==> config.mk <==
export PLATFORM = ihp-sg13g2
export DESIGN_NAME = divider_ctrl
export DESIGN_NICKNAME = d
export VERILOG_FILES = /design/src/rtl/m_ext_pkg.sv /design/src/rtl/div_sign_fix.sv /design/src/rtl/divider_ctrl.sv
export SDC_FILE = /design/constraint.sdc
export NUM_CORES = 1
export LEC_CHECK = 0
export BUFFER_PORTS_ARGS = -buffer_cell sg13g2_buf_2
export CAP_MARGIN = 20
export CORE_MARGIN = 18
export CORE_UTILIZATION = 61
export CTS_CLUSTER_DIAMETER = 50
export CTS_CLUSTER_SIZE = 8
export DETAILED_ROUTE_END_ITERATION = 10
export GPL_ROUTABILITY_DRIVEN = 0
export PLACE_DENSITY_LB_ADDON = 0.05
export RECOVER_POWER = 25
export SYNTH_ARGS = -nofsm -noshare
export SYNTH_HDL_FRONTEND = slang
export SYNTH_SLANG_ARGS = --single-unit
export TNS_END_PERCENT = 30
==> constraint.sdc <==
create_clock -name clk -period 4.6 [get_ports clk]
set_clock_uncertainty 0.1 [all_clocks]
set_input_delay 0.23 -clock clk [delete_from_list [all_inputs] [get_ports clk]]
set_output_delay 0.23 -clock clk [all_outputs]
set_load 0.02 [all_outputs]
==> src/rtl/m_ext_pkg.sv <==
// m_ext_pkg: shared types and constants for the M-extension divide path.
package m_ext_pkg;

    // funct3[1:0] encoding of the divide/remainder ops
    typedef enum logic [1:0] {
        DIV  = 2'b00,
        DIVU = 2'b01,
        REM  = 2'b10,
        REMU = 2'b11
    } div_op_t;

    typedef enum logic [2:0] {
        IDLE,
        ISSUE,
        WAIT,
        FIX,
        RESP,
        DRAIN
    } divctl_state_t;

    localparam logic [31:0] INT_MIN  = 32'h8000_0000;
    localparam logic [31:0] ALL_ONES = 32'hFFFF_FFFF;

    // Two's-complement negation; neg32(INT_MIN) == INT_MIN, which is the
    // unsigned magnitude the divider expects.
    function automatic logic [31:0] neg32(input logic [31:0] v);
        return ~v + 32'd1;
    endfunction

endpackage

==> src/rtl/div_sign_fix.sv <==
// div_sign_fix: turns unsigned quotient/remainder magnitudes into the signed
// RISC-V result and selects quotient or remainder according to the op.
module div_sign_fix
    import m_ext_pkg::*;
(
    input  logic [31:0] q,
    input  logic [31:0] r,
    input  logic        neg1,
    input  logic        neg2,
    input  div_op_t     op,
    output logic [31:0] result
);

    logic is_signed;
    logic q_neg;
    logic r_neg;

    assign is_signed = ~op[0];
    assign q_neg     = is_signed & (neg1 ^ neg2);
    assign r_neg     = is_signed & neg1;

    // Quotient takes the xor of the operand signs, remainder takes the dividend sign.
    always_comb begin
        result = '0;
        if (op[1]) begin
            result = r_neg ? neg32(r) : r;
        end else begin
            result = q_neg ? neg32(q) : q;
        end
    end

endmodule

==> src/rtl/divider_ctrl.sv <==
// divider_ctrl: request-side controller for the iterative unsigned divider.
// Resolves divide-by-zero and signed overflow locally, feeds the divider
// unsigned magnitudes and sign-corrects the returned quotient/remainder.
// Optional feature macro: DIV_LAST_RESULT_CACHE_EN keeps the last divider
// result so a matching follow-up request (DIV then REM) skips the divider.
//
// Handshakes: a request transfers on a clock edge where req_valid and
// req_ready are both high and flush is low; req_ready is high only in IDLE.
// resp_valid and div_load are single-cycle pulses without backpressure, and
// div_resp is a single-cycle pulse from the divider whose quotient/remainder
// are only meaningful in that cycle.
module divider_ctrl
    import m_ext_pkg::*;
(
    input  logic          clk,
    input  logic          rst,
    input  logic          req_valid,
    output logic          req_ready,
    input  logic [1:0]    req_op,
    input  logic [31:0]   req_rs1,
    input  logic [31:0]   req_rs2,
    input  logic [4:0]    req_tag,
    input  logic          flush,
    output logic          resp_valid,
    output logic [31:0]   resp_result,
    output logic [4:0]    resp_tag,
    output logic          div_load,
    output logic [31:0]   div_dividend,
    output logic [31:0]   div_divisor,
    input  logic [31:0]   div_quotient,
    input  logic [31:0]   div_remainder,
    input  logic          div_resp,
    output divctl_state_t dbg_state
);

    divctl_state_t state_q, state_d;
    div_op_t       op_q;
    logic          neg1_q, neg2_q;
    logic [31:0]   q_mag_q, r_mag_q;
    logic [31:0]   fix_result;

    logic          req_signed, req_neg1, req_neg2;
    logic [31:0]   req_mag1, req_mag2;
    logic          div_by_zero, overflow, special;
    logic [31:0]   special_result;
    logic          accept;
    logic          cache_hit;
    logic [31:0]   cache_q_mag, cache_r_mag;

    assign req_signed  = ~req_op[0];
    assign req_neg1    = req_signed & req_rs1[31];
    assign req_neg2    = req_signed & req_rs2[31];
    assign req_mag1    = req_neg1 ? neg32(req_rs1) : req_rs1;
    assign req_mag2    = req_neg2 ? neg32(req_rs2) : req_rs2;
    assign div_by_zero = (req_rs2 == 32'd0);
    assign overflow    = req_signed && (req_rs1 == INT_MIN) && (req_rs2 == ALL_ONES);
    assign special     = div_by_zero | overflow;
    // Divide-by-zero wins over overflow; its results are already final values.
    assign special_result = div_by_zero ? (req_op[1] ? req_rs1 : ALL_ONES)
                                        : (req_op[1] ? 32'd0   : INT_MIN);
    assign accept      = (state_q == IDLE) && req_valid && !flush;
    assign dbg_state   = state_q;

`ifdef DIV_LAST_RESULT_CACHE_EN
    logic        cache_valid_q, cache_signed_q;
    logic [31:0] cache_rs1_q, cache_rs2_q, cache_q_q, cache_r_q;
    logic [31:0] op_rs1_q, op_rs2_q;

    // Keep the raw operands of the in-flight op and record each completed,
    // un-flushed divider result; any flush invalidates the entry.
    always_ff @(posedge clk) begin
        if (rst) begin
            cache_valid_q  <= 1'b0;
            cache_signed_q <= 1'b0;
            cache_rs1_q    <= '0;
            cache_rs2_q    <= '0;
            cache_q_q      <= '0;
            cache_r_q      <= '0;
            op_rs1_q       <= '0;
            op_rs2_q       <= '0;
        end else begin
            if (accept) begin
                op_rs1_q <= req_rs1;
                op_rs2_q <= req_rs2;
            end
            if (flush) begin
                cache_valid_q <= 1'b0;
            end else if (state_q == WAIT && div_resp) begin
                cache_valid_q  <= 1'b1;
                cache_signed_q <= ~op_q[0];
                cache_rs1_q    <= op_rs1_q;
                cache_rs2_q    <= op_rs2_q;
                cache_q_q      <= div_quotient;
                cache_r_q      <= div_remainder;
            end
        end
    end

    assign cache_hit   = cache_valid_q && (cache_rs1_q == req_rs1) &&
                         (cache_rs2_q == req_rs2) && (cache_signed_q == req_signed);
    assign cache_q_mag = cache_q_q;
    assign cache_r_mag = cache_r_q;
`else
    assign cache_hit   = 1'b0;
    assign cache_q_mag = '0;
    assign cache_r_mag = '0;
`endif

    div_sign_fix u_sign_fix (
        .q      (q_mag_q),
        .r      (r_mag_q),
        .neg1   (neg1_q),
        .neg2   (neg2_q),
        .op     (op_q),
        .result (fix_result)
    );

    // State register.
    always_ff @(posedge clk) begin
        if (rst) state_q <= IDLE;
        else     state_q <= state_d;
    end

    // Next-state and handshake outputs; flush after ISSUE still lets the
    // load pulse out because the divider cannot be aborted, so DRAIN waits for it.
    always_comb begin
        state_d    = state_q;
        req_ready  = 1'b0;
        div_load   = 1'b0;
        resp_valid = 1'b0;
        case (state_q)
            IDLE: begin
                req_ready = 1'b1;
                if (accept) begin
                    if (special)        state_d = RESP;
                    else if (cache_hit) state_d = FIX;
                    else                state_d = ISSUE;
                end
            end
            ISSUE: begin
                div_load = 1'b1;
                state_d  = flush ? DRAIN : WAIT;
            end
            WAIT: begin
                if (flush)         state_d = div_resp ? IDLE : DRAIN;
                else if (div_resp) state_d = FIX;
            end
            FIX: begin
                state_d = flush ? IDLE : RESP;
            end
            RESP: begin
                resp_valid = ~flush;
                state_d    = IDLE;
            end
            DRAIN: begin
                if (div_resp) state_d = IDLE;
            end
            default: state_d = IDLE;
        endcase
    end

    // Operand/result datapath: capture on accept, latch divider output, register the fixed result.
    always_ff @(posedge clk) begin
        if (rst) begin
            op_q         <= DIV;
            neg1_q       <= 1'b0;
            neg2_q       <= 1'b0;
            q_mag_q      <= '0;
            r_mag_q      <= '0;
            div_dividend <= '0;
            div_divisor  <= '0;
            resp_result  <= '0;
            resp_tag     <= '0;
        end else begin
            if (accept) begin
                op_q         <= div_op_t'(req_op);
                neg1_q       <= req_neg1;
                neg2_q       <= req_neg2;
                resp_tag     <= req_tag;
                div_dividend <= req_mag1;
                div_divisor  <= req_mag2;
                if (special) resp_result <= special_result;
                if (cache_hit) begin
                    q_mag_q <= cache_q_mag;
                    r_mag_q <= cache_r_mag;
                end
            end
            if (state_q == WAIT && div_resp) begin
                q_mag_q <= div_quotient;
                r_mag_q <= div_remainder;
            end
            if (state_q == FIX) resp_result <= fix_result;
        end
    end

endmodule

==> impl_metrics.ini, run 1 <==
[run_status]
status = finished, violations left
violations = fanout limit

[synthesis]
ys_seq_area_share_pct = 44.0
syn_area_um2 = 19100
yosysWarnings = 1
post_synth.cell_area_avg_um2 = 14.5
synth_cells = 1316
synth_cell_types = 35
ys_ff_latch = 172

[power_and_ir_drop]
power_mw = 4.26
comb_power_share_pct = 12.8
p_int_mw = 3.40
vdd_ir_drop_max_mv = 5.17
p_per_area_nw_per_um2 = 169
switching_share_pct = 20.3
sequentialPowerShare_pct = 51.1
clockPowerShare_pct = 36.1
p_leak_nw = 511
p_sw_uw = 862

[clocking]
cts_tree = built
clk_latency_ns = 0.37
clockRootBuffer = buf_8
clk_pin_slew_ns = 0.03
clock-sinks = 172
cts-buffers-inserted = 49
cts_buffer_depth = 3
cts_htree_levels = 5

[sta]
drv_slew = 0
tns_ns = 0
grt_setup_unrepaired = false
fin_crit_ns = 2.30
fmax_mhz = 436
maxSlewHeadroom_pct = 84.6
fanout_violations = 1
fin_crit_sh_pct = 49.9
setup_viol = 0
tightest_slew_ns = 0.386
hold_violations = 0

[route]
first_iter_violations = 791
routed_wl_um = 50000
vias = 11126
wl_per_cell_um = 26.7
via_per_inst = 5.95
drt_pre_antenna_iters = 5
drc = 0
ant_nets = 0

[layout]
drive_above_1_share_pct = 12.9
fin_nets = 2000
areaGrowthSynthToFinish_pct = 31.7
final_util_pct = 82.1
fillerInstances = 1271
diodes = 0

[critical_path]
crit_top_cell = buf_1
cp_max_fo = 8
end_kind = flip-flop
startpoint = req_rs2[15]
path_cells = dlygate4sd3_1 -> buf_2 -> or4_1 -> nor4_2 -> and4_1 -> a21o_1 -> a21oi_2 -> buf_1 -> buf_1 -> or2_1 -> a21oi_1
max_stage_delay_ns = 0.36
crit_type = input port to flip-flop
slowest_stage = dlygate4sd3_1
cp.required_ns = 4.74
r2r_slack_ns = 2.46
cp-start-kind = input port
worstReg2RegEnd = div_divisor[1]
cp.arrival_ns = 2.44
r2r_start = dbg_state[1]
reg2regPathDepth = 11
cp.buffers_inverters = 4
critical_path.top_delay_family = simple AND/OR/NAND/NOR gates

[flow_run]
drv_cap = 0

[die]
die_h_um = 213
die_w_um = 213
die_area_um2 = 45400
core_um2 = 30700
num_io_pins = 247
nWellTaps = 0
initial_core_util_pct = 62.3
std_cell_rows = 46

[global_routing]
grt_max_degree = 17
grt_pass1_vias = 10743
grt-ovfl-total = 0
antenna_found_initial = 0
grt_pass1_wl_um = 75300
grt_usage_pct = 14.4

[worst_hold_path]
hold_depth = 3
min_from = req_rs2[28]
hp-class = input port to flip-flop
holdPathEnd = div_divisor[28]

[place]
io_buffers = 246
place_hpwl_um = 38900
logic make-up after synthesis:
kind of cell           after synthesis  share of synthesized area [%]
buffers and inverters              147                           5.96
XOR/XNOR                           115                           8.72
flip-flops                         172                           44.0
AND/OR/NAND/NOR                    566                           25.0
AO/OA/AOI/OAI                      308                           15.6
multiplexers                         7                          0.664
other                                1                         0.0379
routing by layer:
layer / routed length (um) / up-vias / track usage [%]
Metal1: - / 5538 / -
Metal2: 25700 / 5124 / 38.2
Metal3: 21100 / 459 / 21.2
Metal4: 3130 / 5 / 0.273
Metal5: 18 / - / 0
worst max path at each step:
stage | end | slack (ns) | cells after the start
floorplan | resp_result[20] | 2.88 | 11
global placement | resp_result[9] | 2.42 | 10
detailed placement | resp_result[9] | 2.35 | 10
CTS | resp_result[6] | 2.37 | 11
global route | resp_result[6] | 2.27 | 11
finish | resp_result[6] | 2.30 | 11
state kept, by name, summed over array words and instances, names as in the netlist:
| signal | cells |
|---|---|
| div_dividend | 32 |
| div_divisor | 32 |
| q_mag_q | 32 |
| r_mag_q | 32 |
| resp_result | 32 |
| resp_tag | 5 |
| dbg_state | 3 |
| op_q | 2 |
| neg1_q | 1 |
| neg2_q | 1 |
final cells by class:
type	count	area (um2)	area share [%]
clock buffer	49	1500	5.96
clock inverter	12	65.3	0.259
inverter	37	201	0.799
multi-input combinational	996	9570	37.9
sequential	172	8430	33.4
tie	172	1250	4.95
timing repair buffer	432	4200	16.7
timing repair:
action / 4_1_cts / 5_1_grt
gates resized for setup: 0 / 0
endpoints found under the hold margin: 82 / 0
hold buffers: 82 / 0
setup buffers: 0 / 0
metrics by stage:
step	std cells	cell area [um2]	setup WS [ns]	hold WS, ns
4_1_cts	1870	25300	2.37	0.00294
3_5_place_dp	1727	22400	2.35	0.176
3_3_place_gp	1727	22400	2.42	0.173
5_1_grt	1870	25200	2.27	0.00238
2_1_floorplan	1487	20400	2.88	0.178
6_report	1870	25200	2.30	0.0301
worst reg2reg max path, stage delays in order, from the launching register on:
cell      delay, ns
dfrbpq_1       0.22
nor3_1         0.22
and2_1         0.19
buf_1          0.19
buf_1          0.19
buf_1          0.16
buf_1          0.17
buf_1          0.15
buf_1          0.13
buf_1          0.14
nor2_1         0.06
nor3_1         0.09
cell usage after synthesis:
master    instances  area share (%)
and4_1            4            0.30
or3_1             4            0.27
buf_4             8            0.61
buf_2            10            0.47
a21oi_2           2            0.15
a21oi_1         159             7.5
tiehi             1           0.038
nor2_1          136             5.2
mux2_1            7            0.66
buf_1            88             3.3
inv_1            37             1.1
dfrbpq_1        172              44
nor3_1           75             3.6
nand2_2           1           0.057
a221oi_1         23             1.7
o21ai_1         104             4.9
nor2b_1          10            0.47
and3_1            4            0.27
nor2_2            3            0.17
nand2b_1         22             1.0
nand3_1          17            0.81
xor2_1           45             3.4
nor3_2            1           0.085
nor4_2            7            0.80
nand2_1         210             8.0
buf_8             4            0.49
or4_1             9            0.68
a21o_1            8            0.53
xnor2_1          70             5.3
nand3b_1          4            0.27
a22oi_1          12            0.68
and2_1            8            0.38
or2_1            15            0.71
nor4_1           20             1.1
nand4_1          16            0.91
placed cells by master, fill, tap and decap left out, types with 7 or more instances in the layout:
cell,n
nor4_1,20
nor2_1,136
tiehi,172
buf_16,16
a221oi_1,23
dlygate4sd3_1,82
and2_1,8
o21ai_1,104
xor2_1,45
buf_8,33
mux2_1,7
or2_1,15
dfrbpq_1,172
nand3_1,17
a21o_1,8
inv_1,49
nor4_2,7
buf_1,171
or4_1,9
a21oi_1,159
buf_2,179
nand2b_1,22
xnor2_1,70
nor2b_1,10
nor3_1,75
nand4_1,16
nand2_1,210
a22oi_1,12
power groups by stage:
| stage | sequential [mW] | combinational (mW) | clock [mW] |
|---|---|---|---|
| 4_1_cts | 2.18 | 0.540 | 1.54 |
| 3_5_place_dp | 2.19 | 0.493 | 0 |
| 5_1_grt | 2.18 | 0.590 | 1.61 |
| 2_1_floorplan | 2.22 | 0.270 | 0 |
| 6_report | 2.18 | 0.543 | 1.54 |
| 3_3_place_gp | 2.19 | 0.483 | 0 |
Power figures use the tool's default switching activity.
==> run 2: changes to the inputs <==
--- a/config.mk
+++ b/config.mk
@@ -8,7 +8,7 @@
 export BUFFER_PORTS_ARGS = -buffer_cell sg13g2_buf_2
 export CAP_MARGIN = 20
 export CORE_MARGIN = 18
-export CORE_UTILIZATION = 61
+export CORE_UTILIZATION = 56
 export CTS_CLUSTER_DIAMETER = 50
 export CTS_CLUSTER_SIZE = 8
 export DETAILED_ROUTE_END_ITERATION = 10
==> constraint.sdc (replaced) <==
create_clock -name clk -period 2.3 [get_ports clk]
set_clock_uncertainty 0.1 [all_clocks]
set_input_delay 0.115 -clock clk [delete_from_list [all_inputs] [get_ports clk]]
set_output_delay 0.115 -clock clk [all_outputs]
set_load 0.02 [all_outputs]
==> impl_metrics.ini, run 2 (synthesis results as in run 1) <==
[run_status]
status = finished, violations left
violations = fanout limit

[power_and_ir_drop]
p_sw_mw = 1.77
p_per_area_nw_per_um2 = 326
p_int_mw = 6.87
p_leak_nw = 627
vdd_ir_drop_max_mv = 12.8
switching_share_pct = 20.5
comb_power_share_pct = 13.6
clockPowerShare_pct = 35.9
sequentialPowerShare_pct = 50.5

[die]
die_w_um = 221
core_um2 = 33400
die_area_um2 = 48800
num_io_pins = 247
std_cell_rows = 48
initial_core_util_pct = 57.2
nWellTaps = 0
die_h_um = 221

[sta]
hold_violations = 0
drv_slew = 0
fin_crit_sh_pct = 91.0
hold-worst-slack_ns = 0.0522
tightest_slew_ns = 0.393
fmax_mhz = 478
fanout_violations = 1
fin_crit_ns = 2.09
grt_setup_unrepaired = false
maxSlewHeadroom_pct = 84.3
tns_ns = 0
setup_viol = 0

[layout]
layout_commonest_cell = nand2_1
most-common-layout-cells = 210 x nand2_1, 180 x buf_2, 174 x buf_1
fin_nets = 2078
areaGrowthSynthToFinish_pct = 38.2
diodes = 0
design_area_um2 = 26500
drive_above_1_share_pct = 12.5
fillerInstances = 1415

[place]
placed_area_um2 = 22500
io_buffers = 246
place_hpwl_um = 39600

[worst_hold_path]
hp-class = input port to flip-flop

[route]
routed-wl-metal4_um = 4080
ant_nets = 0
wl_per_cell_um = 27.1
vias = 11397
wl_metal3_um = 22100
drc = 0
top_layer = Metal4
routed_wl_um = 52700
first_iter_violations = 826
drt_pre_antenna_iters = 5
drt-metal2-wl_um = 26500
via_per_inst = 5.85

[critical_path]
cp.required_ns = 2.45
critical_path.top_delay_family = buffers and inverters
cp.arrival_ns = 2.24
crit_type = flip-flop to flip-flop
r2r_slack_ns = 0.21
crit_top_cell = buf_1
max_stage_delay_ns = 0.41
slowest_stage = dlygate4sd3_1
cp_max_fo = 8
cp.buffers_inverters = 4
end_kind = flip-flop
path_cells = buf_1 -> nor3_1 -> and2_1 -> buf_1 -> buf_1 -> nand3_1 -> dlygate4sd3_1 -> a21oi_1
cp-start-kind = flip-flop

[clocking]
clk_latency_ns = 0.37
clock-sinks = 172
cts_buffer_depth = 3
cts_tree = built
cts_htree_levels = 5
cts-buffers-inserted = 49
cts_resized = 0
clk_pin_slew_ns = 0.03
clockRootBuffer = buf_8

[global_routing]
antenna_found_initial = 0
grt_max_degree = 17
grt_pass1_wl_um = 79100
grt-ovfl-total = 0
grt_usage_pct = 14.2
grt_pass1_vias = 11380

[flow_run]
drv_cap = 0
run 2: cell count changes in the layout (fill, tap and decap cells not counted), sizes merged:
cell         change
buf              +4
dlygate4sd3     +74
run 2: power groups by stage:
| stage | Clock (mW) | Combinational [mW] | Sequential, mW |
|---|---|---|---|
| 3_3_place_gp | 0 | 0.974 | 4.39 |
| 6_report | 3.10 | 1.18 | 4.36 |
| 4_1_cts | 3.09 | 1.17 | 4.36 |
| 2_1_floorplan | 0 | 0.540 | 4.44 |
| 3_5_place_dp | 0 | 0.992 | 4.39 |
| 5_1_grt | 3.24 | 1.28 | 4.37 |
run 2: worst reg2reg max path, delay by kind of cell, from the launching register on:
family / cells / stage delay, ns
buffers and inverters: 4 / 1.03
AND/OR/NAND/NOR: 3 / 0.59
flip-flops: 1 / 0.18
AO/OA/AOI/OAI: 1 / 0.07
run 2: area by class of cell:
cell class | instances | area (um2) | area share, %
clock buffer | 49 | 1500 | 5.69
clock inverter | 12 | 65.3 | 0.247
inverter | 37 | 201 | 0.761
multi-input combinational | 996 | 9570 | 36.2
sequential | 172 | 8430 | 31.8
tie | 172 | 1250 | 4.72
timing repair buffer | 510 | 5440 | 20.6
run 2: final timing paths:
kind | startpoint | end | cells past startpoint
max reg2reg | dbg_state[2] | div_divisor[31] | 8
min | req_valid | dbg_state[0] | 6
max | dbg_state[2] | div_divisor[31] | 8
min reg2reg | resp_result[5] | resp_result[5] | 2
run 2: routing by layer:
| metal | vias to the layer above | GRT usage [%] |
|---|---|---|
| Metal3 | 428 | 21.1 |
| Metal1 | 5691 | - |
| Metal2 | 5278 | 36.2 |
| Metal5 | - | 0 |
| Metal4 | 0 | 1.52 |
run 2: timing repair:
item | in CTS | in global routing
endpoints found under the hold margin | 151 | 0
setup buffers | 0 | 0
hold buffers | 156 | 0
run 2: through the flow:
stage | std cells | power (mW) | util (%) | setup slack, ns
after floorplan | 1487 | 4.98 | - | 0.664
after global placement | 1731 | 5.36 | 67.2 | 0.340
after detailed placement | 1731 | 5.38 | 67.2 | 0.277
after CTS | 1948 | 8.62 | 79.5 | 0.242
after global routing | 1948 | 8.89 | 79.1 | 0.0620
final | 1948 | 8.63 | 79.1 | 0.207
